[src/rtl/if2_fetch_queue.sv]
// IF2 fetch queue: pairs in-order imem responses with their issued PCs and buffers
// them for decode, throttling IF1 so allocations never exceed the ring capacity.
module if2_fetch_queue #(
    parameter int unsigned DEPTH = 4,
    parameter int unsigned CNT_W = $clog2(DEPTH) + 1
) (
    input  logic             clk,
    input  logic             reset_n,
    input  logic [31:0]      current_pc_if1,
    input  logic             req_valid_if1,
    output logic             fetch_allow_if1,
    input  logic             rsp_valid_if2,
    input  logic [31:0]      rsp_instr_if2,
    input  logic             flush_if2,
    output logic             instr_valid_id,
    output logic [31:0]      instr_id,
    output logic [31:0]      pc_id,
    input  logic             instr_ready_id,
    output logic [CNT_W-1:0] occupancy,
    output logic             rsp_err
);
    localparam int unsigned PTR_W = $clog2(DEPTH);
    localparam logic [CNT_W-1:0] ONE   = CNT_W'(1);
    localparam logic [CNT_W:0]   LIMIT = (CNT_W + 1)'(DEPTH);

    // Pointers carry one extra wrap bit so full (DEPTH) and empty (0) differ;
    // only the low bits index storage, so the ring itself wraps modulo DEPTH.
    logic [CNT_W-1:0] alloc_ptr, fill_ptr, rd_ptr;
    logic [CNT_W-1:0] drop_cnt;
    logic [CNT_W-1:0] outstanding, filled, stale_total;
    logic [CNT_W:0]   committed;
    logic [31:0]      pc_mem    [DEPTH];
    logic [31:0]      instr_mem [DEPTH];
    logic [PTR_W-1:0] alloc_idx, fill_idx, rd_idx;
    logic             accept, keep_rsp, spurious, deq;

    always_comb begin
        outstanding     = alloc_ptr - fill_ptr;
        filled          = fill_ptr - rd_ptr;
        occupancy       = outstanding + filled;
        stale_total     = drop_cnt + outstanding;
        committed       = {1'b0, occupancy} + {1'b0, drop_cnt};
        fetch_allow_if1 = reset_n && !flush_if2 && (committed < LIMIT);

        alloc_idx = alloc_ptr[PTR_W-1:0];
        fill_idx  = fill_ptr[PTR_W-1:0];
        rd_idx    = rd_ptr[PTR_W-1:0];

        accept   = req_valid_if1 && fetch_allow_if1;
        spurious = rsp_valid_if2 && (drop_cnt == '0) && (outstanding == '0);
        keep_rsp = rsp_valid_if2 && !flush_if2 && (drop_cnt == '0) && (outstanding != '0);

        instr_valid_id = (filled != '0) && !flush_if2;
        deq            = instr_valid_id && instr_ready_id;
        instr_id       = instr_valid_id ? instr_mem[rd_idx] : '0;
        pc_id          = instr_valid_id ? pc_mem[rd_idx]    : '0;
    end

    always_ff @(posedge clk) begin
        if (!reset_n) begin
            alloc_ptr <= '0;
            fill_ptr  <= '0;
            rd_ptr    <= '0;
            drop_cnt  <= '0;
            rsp_err   <= 1'b0;
            pc_mem    <= '{default: '0};
            instr_mem <= '{default: '0};
        end else begin
            if (spurious) begin
                rsp_err <= 1'b1;
            end
            if (flush_if2) begin
                // A same-cycle response belongs to the old epoch and retires one stale fetch.
                alloc_ptr <= '0;
                fill_ptr  <= '0;
                rd_ptr    <= '0;
                drop_cnt  <= (rsp_valid_if2 && !spurious) ? stale_total - ONE : stale_total;
            end else begin
                if (accept) begin
                    pc_mem[alloc_idx] <= current_pc_if1;
                    alloc_ptr         <= alloc_ptr + ONE;
                end
                if (rsp_valid_if2 && (drop_cnt != '0)) begin
                    drop_cnt <= drop_cnt - ONE;
                end
                if (keep_rsp) begin
                    instr_mem[fill_idx] <= rsp_instr_if2;
                    fill_ptr            <= fill_ptr + ONE;
                end
                if (deq) begin
                    rd_ptr <= rd_ptr + ONE;
                end
            end
        end
    end

endmodule

[config.mk]
export PLATFORM = ihp-sg13g2
export DESIGN_NAME = if2_fetch_queue
export DESIGN_NICKNAME = d
export VERILOG_FILES = /design/src/rtl/if2_fetch_queue.sv
export SDC_FILE = /design/constraint.sdc
export NUM_CORES = 1
export LEC_CHECK = 0
export ABC_AREA = 1
export BUFFER_PORTS_ARGS = -buffer_cell sg13g2_buf_4
export CAP_MARGIN = 30
export CELL_PAD_IN_SITES_DETAIL_PLACEMENT = 1
export CELL_PAD_IN_SITES_GLOBAL_PLACEMENT = 2
export CORE_ASPECT_RATIO = 1.2
export CORE_MARGIN = 30
export CORE_UTILIZATION = 35
export CTS_CLUSTER_DIAMETER = 80
export DETAILED_ROUTE_END_ITERATION = 12
export MAX_ROUTING_LAYER = Metal4
export PLACE_DENSITY_LB_ADDON = 0.1
export REMOVE_ABC_BUFFERS = 1
export SLEW_MARGIN = 20
export SYNTH_ARGS = -nofsm -noshare
export SYNTH_HDL_FRONTEND = slang
export SYNTH_SLANG_ARGS = --single-unit
[constraint.sdc]
create_clock -name clk -period 2.7 [get_ports clk]
set_clock_uncertainty 0.05 [all_clocks]
set_input_delay 0.54 -clock clk [delete_from_list [all_inputs] [get_ports clk]]
set_output_delay 0.54 -clock clk [all_outputs]
set_load 0.02 [all_outputs]
Word level (Yosys, flattened, before mapping)
Index checks and enable logic that the tools add are counted.
{"block": "word_totals", "register_bits": 269, "in_bits": 70, "out_inout_bits": 70, "wordCells": 76}
{"block": "op_classes", "add_sub_neg": 10, "magnitude_cmp": 6, "muxes": 17, "bitwise": 5, "n_reduce_logical": 25}
{"cell": "$bwmux 128", "n": 2}
{"cell": "$mux 32", "n": 8}
{"cell": "$bmux 32 s2", "n": 2}
{"cell": "$demux 32 s2", "n": 2}
{"cell": "$logic_and 1x1->1", "n": 14}
{"cell": "$add 3x1->3 const B", "n": 3}
{"cell": "$ge 3x3->1 const B", "n": 3}
{"cell": "$mux 3", "n": 3}
{"cell": "$not 2->3", "n": 3}
{"cell": "$reduce_bool 3->1", "n": 3}
{"cell": "$add 3x3->3", "n": 2}
{"cell": "$logic_not 3->1", "n": 2}
{"cell": "$lt 3x1->1 const B", "n": 2}
{"cell": "$sub 3x1->3 const B", "n": 2}
{"cell": "$sub 3x3->3", "n": 2}
{"cell": "$add 3x3->4", "n": 1}
{"cell": "$lt 4x3->1 const B", "n": 1}
{"cell": "$reduce_and 2->1", "n": 2}
{"cell": "$logic_not 1->1", "n": 2}
{"cell": "$not 1->1", "n": 2}
{"cell": "$reduce_bool 2->1", "n": 1}
{"cell": "$reduce_or 2->1", "n": 1}

Logic depth before layout (Yosys ltp)
Gate-level depths: netlist of run 1.
{"block": "depth", "word_depth": 7, "ltp_mapped": 18, "depth_no_buf": 14}

Worst setup path before layout of run 1
No wires, ideal clock.
{"block": "synth_timing", "path_type": "input-to-output", "start": "input port reset_n", "end": "output port fetch_allow_if1", "t_arrival_ns": 1.297, "t_required_ns": 2.110, "slack_ns": 0.813, "stages": 9, "n_path_buf": 1, "path_cell_list": "buf_1 -> inv_1 -> nor2_1 -> inv_1 -> nor2_1 -> inv_1 -> a21oi_1 -> nand2_2 -> nor2_1"}
{"block": "synth_between", "elab_chain_cells": 2}
{"item": "start: declaration", "line": "8", "source": "input logic reset_n,"}
{"item": "$logic_and 1x1->1 (2 in series)", "line": "43", "source": "fetch_allow_if1 = reset_n && !flush_if2 && (committed < LIMIT);"}
{"item": "end: declaration", "line": "11", "source": "output logic fetch_allow_if1,"}
No other way between the ends.

Final worst setup path of run 1
{"block": "layout_timing", "start": "register fill_ptr[1]", "end": "output port pc_id[26]"}
{"block": "layout_between", "elab_chain_cells": 4}
{"item": "start: declaration", "line": "28", "source": "logic [CNT_W-1:0] alloc_ptr, fill_ptr, rd_ptr;"}
{"item": "start signal: assignment", "line": "88", "source": "fill_ptr <= fill_ptr + ONE;"}
{"item": "$sub 3x3->3", "line": "39", "source": "filled = fill_ptr - rd_ptr;"}
{"item": "$reduce_bool 3->1", "line": "53", "source": "instr_valid_id = (filled != '0) && !flush_if2;"}
{"item": "$logic_and 1x1->1", "line": "53"}
{"item": "$mux 32", "line": "56", "source": "pc_id = instr_valid_id ? pc_mem[rd_idx] : '0;"}
{"item": "end: declaration", "line": "17", "source": "output logic [31:0] pc_id,"}
No other way between the ends.

==> results.md, run 1 <==
| Parameter | This run | Unit |
|:---|:---|:---|
| Hold Path Depth | 2 | - |
| TritonCTS clock tree | built | - |
| Portion of the clock cycle consumed by the worst path in the final layout | 0.912 | - |
| CTS buffer count | 45 | - |
| Die X | 314 | µm |
| Startpoint of the worst-slack reg-to-reg timing path | alloc_ptr[1] | - |
| Sequential fraction of the synthesis area | 0.488 | - |
| Share of layout cells above drive strength 1 | 0.180 | - |
| Placed Cells incl. Taps | 2246 | - |
| Pin count of the biggest net entering global routing | 9 | - |
| Total Die Area | 0.114 | mm² |
| Post-synth design cell area | 0.0270 | mm² |
| Yosys Warn Count | 1 | - |
| Total Nets Final | 2364 | - |
| Data required time at the worst endpoint | 2.11 | ns |
| Setup-failing EPs final | 0 | - |
| Count of input and output buffers | 139 | - |
| F_max | 0.406 | GHz |
| Placement Rows | 80 | - |
| Post-route DRC | 0 | - |
| Number of nets with antenna violations after detailed routing | 0 | - |
| Via count | 12700 | - |
| Average wire per cell in the routed design | 27.7 | µm |
| Outcome | finished clean | - |
| Later-pin clock latency in the skew report | 0.27 | ns |
| Clock-pin transition on the worst setup and hold timing paths | 0.02 | ns |
| Global-route usage over all layers | 0.101 | - |
| Maximum root-to-sink buffer count | 3 | - |
| Worst setup path category | register to primary output | - |
| Initial DRT Pass Iterations | 5 | - |
| Setup repair after global routing missed its margin | no | - |
| Half-perimeter wire length of the detailed placement result | 50.4 | mm |
| Count of hold-fix buffers inserted at cts | 0 | - |
| Leakage dissipation | 2690 | nW |
| Area Growth Syn to Fin | 23.9 | % |
| Final max-slew violation count | 0 | - |
| End-of-flow core utilization | 0.438 | - |
| #FFs+latches synth | 269 | - |
| Worst-case setup slack after placement | 0.277 | ns |
| Placer's final routability congestion estimate | 0.642 | - |
| Cell variety after synth | 27 | - |
| Count of boundary I/O pins | 140 | - |
| Routed vias/inst | 5.50 | - |
| Power per standard cell area | 299 | mW/mm² |
| Antenna violations before repair | 0 | - |
| Post-synthesis instance total | 1761 | - |
| CTS H-Tree Depth | 3 | - |
| Number of endpoints with negative hold slack in the final report | 0 | - |
| Rel. slew slack | 0.805 | - |
| Cells on worst reg2reg path | 13 | - |
| Post-route worst setup slack | 0.239 | ns |
| Worst-margin pin slew | 0.488 | ns |
| Multi-input combinational cell area | 0.0114 | mm² |
| Total wire length | 63.8 | mm |
| Buffer cell driving the clock tree root | buf_16 | - |
| Iter 0 DRT Violations | 415 | - |
| Number of sinks handled by clock tree synthesis | 269 | - |
| Worst setup slack for register-to-register paths | 0.33 | ns |
| Core Region | 0.0765 | mm² |
| Most used flip-flop cell after synthesis | dfrbpq_1 | - |
| Crit path max fanout | 8 | - |
| Ant. Diodes | 0 | - |
| Global route total overflow | 0 | - |
| Kind of end point of the critical path | primary output | - |
| Hold WS | 0.238 | ns |
| Initial Utilization | 0.353 | - |
| Number of max-fanout violations in the final report | 0 | - |
| Total number of tap cells | 0 | - |
| End point of the worst hold path | instr_mem[71] | - |
| Endpoint of the lowest-slack register-to-register path | pc_mem[39] | - |
| Class of the worst hold path | register to register | - |
| Startpoint type of the worst setup path | register | - |
| Arrival time at the worst endpoint | 1.87 | ns |
| Number of cells in the finished layout apart from fillers | 2303 | - |
| Average cell area after synthesis | 15.3 | µm² |
| Register Area | 0.0132 | mm² |
| Number of fill cells | 5326 | - |
| MaxCap Viol Count | 0 | - |
| First-pass GRT wire length | 98.8 | mm |
| Number of global-route vias before repair | 14400 | - |
| Min-Delay Startpoint | instr_mem[71] | - |
| Shortest clock period the worst path allows after layout | 2.46 | ns |
| Die height | 364 | µm |
| Largest vdd supply drop | 12.7 | mV |
-- power by group --
group | internal (mW) | total [mW] | switching [mW]
registers | 5.45 | 5.46 | 0.0109
logic | 0.163 | 0.426 | 0.263
clock network | 2.78 | 4.12 | 1.34
total | 8.39 | 10.0 | 1.61
-- metrics by stage --
stage	total power [mW]	setup TNS, ns	cell area, µm²
floorplan	5.74	-341.29	27400
global placement	5.93	0	31100
detailed placement	5.93	0	31100
CTS	10.1	0	33500
global route	10.3	0	33500
finish	10.0	0	33500
-- cell families after synthesis --
group / synth area share
AND/OR/NAND/NOR: 0.250
AO/OA/AOI/OAI: 0.162
flip-flops: 0.488
XOR/XNOR: 0.0113
other: 0.000269
buffers and inverters: 0.0887
-- cells in the mapped netlist, types with 22 or more instances --
master	count	share of area
dfrbpq_1	269	0.49
a21oi_1	236	0.079
nand2_1	190	0.051
nand3_1	169	0.057
o21ai_1	165	0.055
inv_1	153	0.031
buf_1	93	0.025
nor2b_2	90	0.042
nand2b_2	70	0.038
a22oi_1	65	0.026
nand2b_1	61	0.020
nor2b_1	40	0.013
nand2_2	39	0.016
nor2_1	28	0.0075
buf_8	24	0.021
buf_2	22	0.0074
-- timing repair --
item | CTS | global route
setup buffers | 0 | 1
endpoints found under the setup margin | 0 | 47
gates resized for setup | 0 | 5
-- cells in the final DEF (no fill, tap or decap), drive strengths merged --
cell	instances
nand3	169
tiehi	269
a221oi	1
and2	3
buf	417
nor3	10
xor2	6
nor2	28
o21ai	165
nor2b	130
nand2	229
xnor2	15
dfrbpq	269
inv	158
nand4	1
a22oi	65
a21oi	237
nand2b	131
-- worst max path at each step --
stage	from	endpoint	slack, ns	cells past startpoint
2_1_floorplan	rd_ptr[0]	pc_mem[32]	-2.09	10
3_3_place_gp	reset_n	pc_mem[44]	0.29	14
3_5_place_dp	reset_n	pc_mem[44]	0.28	14
4_1_cts	rd_ptr[1]	instr_id[22]	0.06	8
5_1_grt	fill_ptr[1]	pc_id[3]	0.002	12
6_report	fill_ptr[1]	pc_id[26]	0.24	11
-- final cells by class --
| cell class | count | share of cell area |
|---|---|---|
| Clock buffer | 52 | 0.0698 |
| Clock inverter | 4 | 0.000759 |
| Inverter | 154 | 0.0252 |
| Multi-Input combinational cell | 1190 | 0.341 |
| Sequential cell | 269 | 0.394 |
| Tie cell | 269 | 0.0583 |
| Timing Repair Buffer | 365 | 0.111 |
-- critical path, stage by stage, from the launching register on --
cell	delay, ns
dfrbpq_1	0.24
buf_1	0.13
inv_1	0.08
nand2_1	0.06
a21oi_1	0.13
xor2_1	0.15
nand3_1	0.09
nand2_1	0.09
buf_2	0.19
buf_1	0.24
a21oi_1	0.09
buf_4	0.11
-- flip-flops by register name, indices dropped and copies added (netlist names) --
| name | flops |
|---|---|
| pc_mem | 128 |
| rd_ptr | 3 |
| fill_ptr | 3 |
| alloc_ptr | 3 |
| instr_mem | 128 |
| drop_cnt | 3 |
| rsp_err | 1 |
-- layer usage --
layer | wire, µm | GRT usage | up-vias
Metal5 | 0 | - | -
Metal4 | 358 | 0 | 0
Metal3 | 31000 | 0.130 | 81
Metal2 | 32500 | 0.167 | 5781
Metal1 | - | - | 6816
Note: power is estimated with default switching activity, not from simulation.
==> run 2: changes to the inputs <==
--- a/config.mk
+++ b/config.mk
@@ -6,7 +6,8 @@
 export NUM_CORES = 1
 export LEC_CHECK = 0
 export ABC_AREA = 1
-export BUFFER_PORTS_ARGS = -buffer_cell sg13g2_buf_4
+export ABC_CLOCK_PERIOD_IN_PS = 2700
+export BUFFER_PORTS_ARGS = -buffer_cell sg13g2_buf_2
 export CAP_MARGIN = 30
 export CELL_PAD_IN_SITES_DETAIL_PLACEMENT = 1
 export CELL_PAD_IN_SITES_GLOBAL_PLACEMENT = 2
==> results.md, run 2 (same netlist as run 1, synthesis figures left out) <==
| Parameter | This run | Unit |
|:---|:---|:---|
| Worst setup slack for register-to-register paths | 0.35 | ns |
| Largest regs | instr_mem: 128 flops, pc_mem: 128 flops | - |
| Number of sinks handled by clock tree synthesis | 269 | - |
| Initial DRT Pass Iterations | 4 | - |
| CTS H-Tree Depth | 3 | - |
| Critical Path, Cell by Cell | inv_1 -> nor2_1 -> buf_2 -> buf_1 -> a22oi_1 -> a21oi_1 -> buf_2 | - |
| Global route total overflow | 0 | - |
| Count of hold-fix buffers inserted at cts | 0 | - |
| Startpoint type of the worst setup path | register | - |
| CTS buffer count | 43 | - |
| Total Die Area | 0.114 | mm² |
| Number of nets with antenna violations after detailed routing | 0 | - |
| Rel. slew slack | 0.789 | - |
| Total Nets Final | 2360 | - |
| Design area | 0.0327 | mm² |
| Buffer cell driving the clock tree root | buf_16 | - |
| Die height | 364 | µm |
| Number of endpoints with negative hold slack in the final report | 0 | - |
| Timing endpoint of the critical path | pc_id[4] | - |
| Endpoint of the lowest-slack register-to-register path | pc_mem[123] | - |
| Leakage dissipation | 2700 | nW |
| Die X | 314 | µm |
| Startpoint of the worst-slack reg-to-reg timing path | alloc_ptr[1] | - |
| Largest vdd supply drop | 6.98 | mV |
| Crit path max fanout | 8 | - |
| Area Growth Syn to Fin | 21.2 | % |
| Worst setup path category | register to primary output | - |
| Most Frequent Cell on Critical Path | buf_2 | - |
| Cells on worst reg2reg path | 14 | - |
| Outcome | complete, but fails checks | - |
| Startpoint of the worst setup timing path | rd_ptr[1] | - |
| F_max | 0.408 | GHz |
| TritonCTS clock tree | built | - |
| Post-route DRC | 0 | - |
| Placement Rows | 80 | - |
| Setup repair after global routing missed its margin | no | - |
| Worst-margin pin slew | 0.530 | ns |
| Delay contributed by the slowest stage of the critical path | 0.27 | ns |
| Number of fill cells | 5463 | - |
| Core Region | 0.0765 | mm² |
| Number of max-fanout violations in the final report | 1 | - |
| Shortest clock period the worst path allows after layout | 2.45 | ns |
| Routed vias/inst | 5.47 | - |
| Class of the worst hold path | register to register | - |
| Maximum root-to-sink buffer count | 3 | - |
| Pin count of the biggest net entering global routing | 9 | - |
| Total number of tap cells | 0 | - |
| Final max-slew violation count | 0 | - |
| Share of layout cells above drive strength 1 | 0.187 | - |
| Power per standard cell area | 300 | mW/mm² |
| Data required time at the worst endpoint | 2.11 | ns |
| Iter 0 DRT Violations | 449 | - |
| Number of global-route vias before repair | 14300 | - |
| First-pass GRT wire length | 98.8 | mm |
| Initial Utilization | 0.353 | - |
| Count of input and output buffers | 139 | - |
| Setup-failing EPs final | 0 | - |
| Portion of the clock cycle consumed by the worst path in the final layout | 0.908 | - |
| MaxCap Viol Count | 0 | - |
| Count of boundary I/O pins | 140 | - |
| Via count | 12600 | - |
| Average wire per cell in the routed design | 27.9 | µm |
| Number of cells in the finished layout apart from fillers | 2298 | - |
| Half-perimeter wire length of the detailed placement result | 50.7 | mm |
| Clock-pin transition on the worst setup and hold timing paths | 0.03 | ns |
| Arrival time at the worst endpoint | 1.86 | ns |
| Later-pin clock latency in the skew report | 0.27 | ns |
| Violations in the final reports | max-fanout violations | - |
| Worst-path cell with the longest stage delay | buf_1 | - |
| Total placed instance area | 0.0305 | mm² |
| Commonest non-fill, non-tap cells in the layout | 269 x dfrbpq_1, 269 x tiehi, 235 x a21oi_1, 190 x nand2_1, 185 x buf_1 | - |
| Kind of end point of the critical path | primary output | - |
| Global-route usage over all layers | 0.101 | - |
| Total wire length | 64.2 | mm |
| Antenna violations before repair | 0 | - |
| Placed Cells incl. Taps | 2244 | - |
| Placer's final routability congestion estimate | 0.639 | - |
[run 2: routing by layer]
metal / GRT usage / routed length, µm
Metal2: 0.168 / 33000
Metal3: 0.128 / 30900
Metal4: 0 / 268
Metal5: - / 0
[run 2: how the worst min path moves through the flow]
stage | startpoint | endpoint | slack (ns) | depth (start not counted)
final | instr_mem[94] | instr_mem[94] | 0.24 | 2
after global routing | instr_mem[92] | instr_mem[92] | 0.26 | 2
after CTS | instr_mem[85] | instr_mem[85] | 0.24 | 2
after detailed placement | instr_mem[85] | instr_mem[85] | 0.23 | 2
after global placement | instr_mem[65] | instr_mem[65] | 0.23 | 2
after floorplan | instr_mem[64] | instr_mem[64] | 0.22 | 2
[run 2: critical path: cells and delay by family, from the launching register on]
kind	cells	cell delay, ns
AO/OA/AOI/OAI	2	0.28
buffers and inverters	4	0.80
AND/OR/NAND/NOR	1	0.25
flip-flops	1	0.26
[run 2: metrics by stage]
step / setup TNS (ns) / hold slack (ns) / power (mW) / utilization / setup slack, ns
after floorplan: -341.29 / 0.218 / 5.74 / - / -2.09
after global placement: 0 / 0.232 / 5.90 / 0.398 / 0.254
after detailed placement: 0 / 0.234 / 5.91 / 0.398 / 0.224
after CTS: 0 / 0.242 / 9.89 / 0.428 / 0.0184
after global routing: 0 / 0.256 / 10.1 / 0.428 / 0.0182
final: 0 / 0.240 / 9.82 / 0.428 / 0.248
[run 2: timing repair]
| item | CTS | global route |
|---|---|---|
| endpoints found under the setup margin | 0 | 27 |
| gates resized for setup | 0 | 5 |
| setup buffers | 0 | 1 |
[run 2: area by class of cell]
class | count | area, µm² | share of cell area
Antenna cell | 1 | 5.44 | 0.000166
Tie cell | 269 | 1950 | 0.0596
Sequential cell | 269 | 13200 | 0.402
Clock inverter | 3 | 16.3 | 0.000499
Clock buffer | 49 | 2220 | 0.0679
Inverter | 154 | 840 | 0.0257
Timing Repair Buffer | 363 | 3090 | 0.0944
Multi-Input combinational cell | 1190 | 11400 | 0.349
[run 2: power breakdown]
part | switching [mW] | internal (mW) | total [mW]
sequential | 0.0112 | 5.45 | 5.46
clock | 1.31 | 2.64 | 3.96
combinational | 0.261 | 0.142 | 0.404
==> run 3: changes to the inputs <==
==> constraint.sdc (replaced) <==
create_clock -name clk -period 2.7 [get_ports clk]
set_clock_uncertainty 0.05 [all_clocks]
set_input_delay 0.135 -clock clk [delete_from_list [all_inputs] [get_ports clk]]
set_output_delay 0.135 -clock clk [all_outputs]
set_load 0.02 [all_outputs]
==> results.md, run 3 (same netlist as run 1, synthesis figures left out) <==
| Parameter | This run | Unit |
|:---|:---|:---|
| Total placed instance area | 0.0304 | mm² |
| Placer's final routability congestion estimate | 0.636 | - |
| Area Growth Syn to Fin | 22.5 | % |
| Count of boundary I/O pins | 140 | - |
| Number of endpoints with negative hold slack in the final report | 0 | - |
| Number of max-fanout violations in the final report | 0 | - |
| Initial DRT Pass Iterations | 4 | - |
| Number of nets with antenna violations after detailed routing | 0 | - |
| Ant. Diodes | 0 | - |
| Global route total overflow | 0 | - |
| Wire length on Metal3 | 29.9 | mm |
| Timing endpoint of the critical path | pc_mem[13] | - |
| Worst setup path category | register to register | - |
| Total number of tap cells | 0 | - |
| F_max | 0.432 | GHz |
| Arrival time at the worst endpoint | 2.41 | ns |
| MaxCap Viol Count | 0 | - |
| Hold WS | 0.0362 | ns |
| Half-perimeter wire length of the detailed placement result | 51.6 | mm |
| Total Die Area | 0.114 | mm² |
| Worst-margin pin slew | 0.584 | ns |
| Final max-slew violation count | 0 | - |
| Resized Gates After CTS | 0 | - |
| Buffer cell driving the clock tree root | buf_16 | - |
| Cells on worst reg2reg path | 14 | - |
| Startpoint type of the worst setup path | register | - |
| Metal2 layer wirelength in the final routing | 34.3 | mm |
| Number of cells on the critical path | 14 | - |
| Global-route usage over all layers | 0.102 | - |
| Design area | 0.0331 | mm² |
| Startpoint of the worst setup timing path | fill_ptr[1] | - |
| Leakage dissipation | 2680 | nW |
| Die height | 364 | µm |
| Rel. slew slack | 0.767 | - |
| Share of layout cells above drive strength 1 | 0.177 | - |
| Post-route DRC | 0 | - |
| Largest regs | instr_mem: 128 flops, pc_mem: 128 flops | - |
| Worst-path cell with the longest stage delay | nand2_2 | - |
| Metal4 wire len | 480 | µm |
| Total Nets Final | 2383 | - |
| Core Region | 0.0765 | mm² |
| Routed vias/inst | 5.44 | - |
| Critical Path, Cell by Cell | buf_1 -> xnor2_1 -> xnor2_1 -> nand2_1 -> nand2_1 -> nand2_1 -> nand3_1 -> nand2_2 -> nor3_2 -> nand2_2 -> buf_4 -> buf_1 -> nand2b_1 -> nor2b_1 | - |
| Shortest clock period the worst path allows after layout | 2.31 | ns |
| Commonest non-fill, non-tap cells in the layout | 269 x dfrbpq_1, 269 x tiehi, 236 x a21oi_1, 201 x buf_1, 190 x nand2_1 | - |
| Portion of the clock cycle consumed by the worst path in the final layout | 0.857 | - |
| TritonCTS clock tree | built | - |
| Number of sinks handled by clock tree synthesis | 269 | - |
| CTS H-Tree Depth | 3 | - |
| Average wire per cell in the routed design | 27.8 | µm |
| Setup repair after global routing missed its margin | no | - |
| Crit path max fanout | 8 | - |
| Top layer reached by signal wires | Metal4 | - |
| Endpoint of the lowest-slack register-to-register path | pc_mem[13] | - |
| Most Frequent Cell on Critical Path | nand2_1 | - |
| Number of fill cells | 5432 | - |
| Pin count of the biggest net entering global routing | 9 | - |
| Worst setup slack for register-to-register paths | 0.39 | ns |
| Critical path's top delay family | simple AND/OR/NAND/NOR gates | - |
| Setup-failing EPs final | 0 | - |
| Register Area | 0.0132 | mm² |
| Total wire length | 64.6 | mm |
| Kind of end point of the critical path | register | - |
| Multi-input combinational cell area | 0.0114 | mm² |
| Count of input and output buffers | 139 | - |
| Iter 0 DRT Violations | 457 | - |
| Die X | 314 | µm |
| Via count | 12600 | - |
| Delay contributed by the slowest stage of the critical path | 0.26 | ns |
| Class of the worst hold path | primary input to register | - |
| Post-CTS Repair Setup Buffers | 0 | - |
| Initial Utilization | 0.353 | - |
| Data required time at the worst endpoint | 2.80 | ns |
| CTS buffer count | 44 | - |
| Number of buffers and inverters on the critical path | 3 | - |
| Antenna violations before repair | 1 | - |
| Clock-pin transition on the worst setup and hold timing paths | 0.02 | ns |
| Placement Rows | 80 | - |
| Later-pin clock latency in the skew report | 0.27 | ns |
| Maximum root-to-sink buffer count | 3 | - |
| Outcome | finished clean | - |
| First-pass GRT wire length | 99.4 | mm |
| Power per standard cell area | 299 | mW/mm² |
| Largest vdd supply drop | 6.88 | mV |
| Number of global-route vias before repair | 14200 | - |
| End-of-flow core utilization | 0.433 | - |
| Startpoint of the worst-slack reg-to-reg timing path | fill_ptr[1] | - |
-- run 3: cell count changes in the layout (fill, tap and decap cells not counted) --
cell           change
a21oi_1            +1
a21oi_2            -1
antennanp          -1
buf_1             +16
buf_16             +1
buf_2             -16
buf_4              +1
buf_8              -4
dlygate4sd3_1     +25
inv_1              +3
-- run 3: worst min-delay path, cell delays in order --
cell     delay (ns)
buf_2          0.06
o21ai_1        0.09
a21oi_1        0.03
-- run 3: worst min path at each step --
| stage | cells past startpoint | start | end |
|---|---|---|---|
| 3_5_place_dp | 2 | instr_mem[70] | instr_mem[70] |
| 2_1_floorplan | 2 | reset_n | pc_mem[0] |
| 5_1_grt | 3 | rsp_instr_if2[20] | instr_mem[84] |
| 3_3_place_gp | 2 | instr_mem[82] | instr_mem[82] |
| 4_1_cts | 3 | rsp_instr_if2[3] | instr_mem[67] |
| 6_report | 3 | rsp_instr_if2[24] | instr_mem[88] |
-- run 3: metal layers --
metal   vias up  global-route usage
Metal2     5689               0.175
Metal4        0                   0
Metal5        -                   -
Metal1     6867                   -
Metal3       74               0.125
-- run 3: area by class of cell --
type,instances,share of cell area
inverter,154,0.0254
multi-input combinational,1190,0.345
clock inverter,6,0.000987
clock buffer,50,0.0685
sequential,269,0.398
tie,269,0.0590
timing repair buffer,385,0.102
-- run 3: where the power goes --
part | internal [mW] | total (mW) | switching (mW)
registers | 5.45 | 5.46 | 0.0107
clock network | 2.70 | 4.02 | 1.32
logic | 0.158 | 0.428 | 0.270
total | 8.31 | 9.91 | 1.60
-- run 3: stage by stage --
stage | setup TNS [ns] | cells | total power, mW | setup slack (ns)
2_1_floorplan | -308.70 | 1882 | 5.74 | -2.09
3_3_place_gp | 0 | 2242 | 5.90 | 0.404
3_5_place_dp | 0 | 2242 | 5.91 | 0.349
4_1_cts | 0 | 2323 | 9.96 | 0.278
5_1_grt | 0 | 2323 | 10.2 | 0.108
6_report | 0 | 2323 | 9.91 | 0.387
-- run 3: timing repair --
| item | in CTS | in global routing |
|---|---|---|
| endpoints found under the setup margin | 0 | 0 |
| hold buffers | 25 | 0 |
| endpoints found under the hold margin | 45 | 0 |
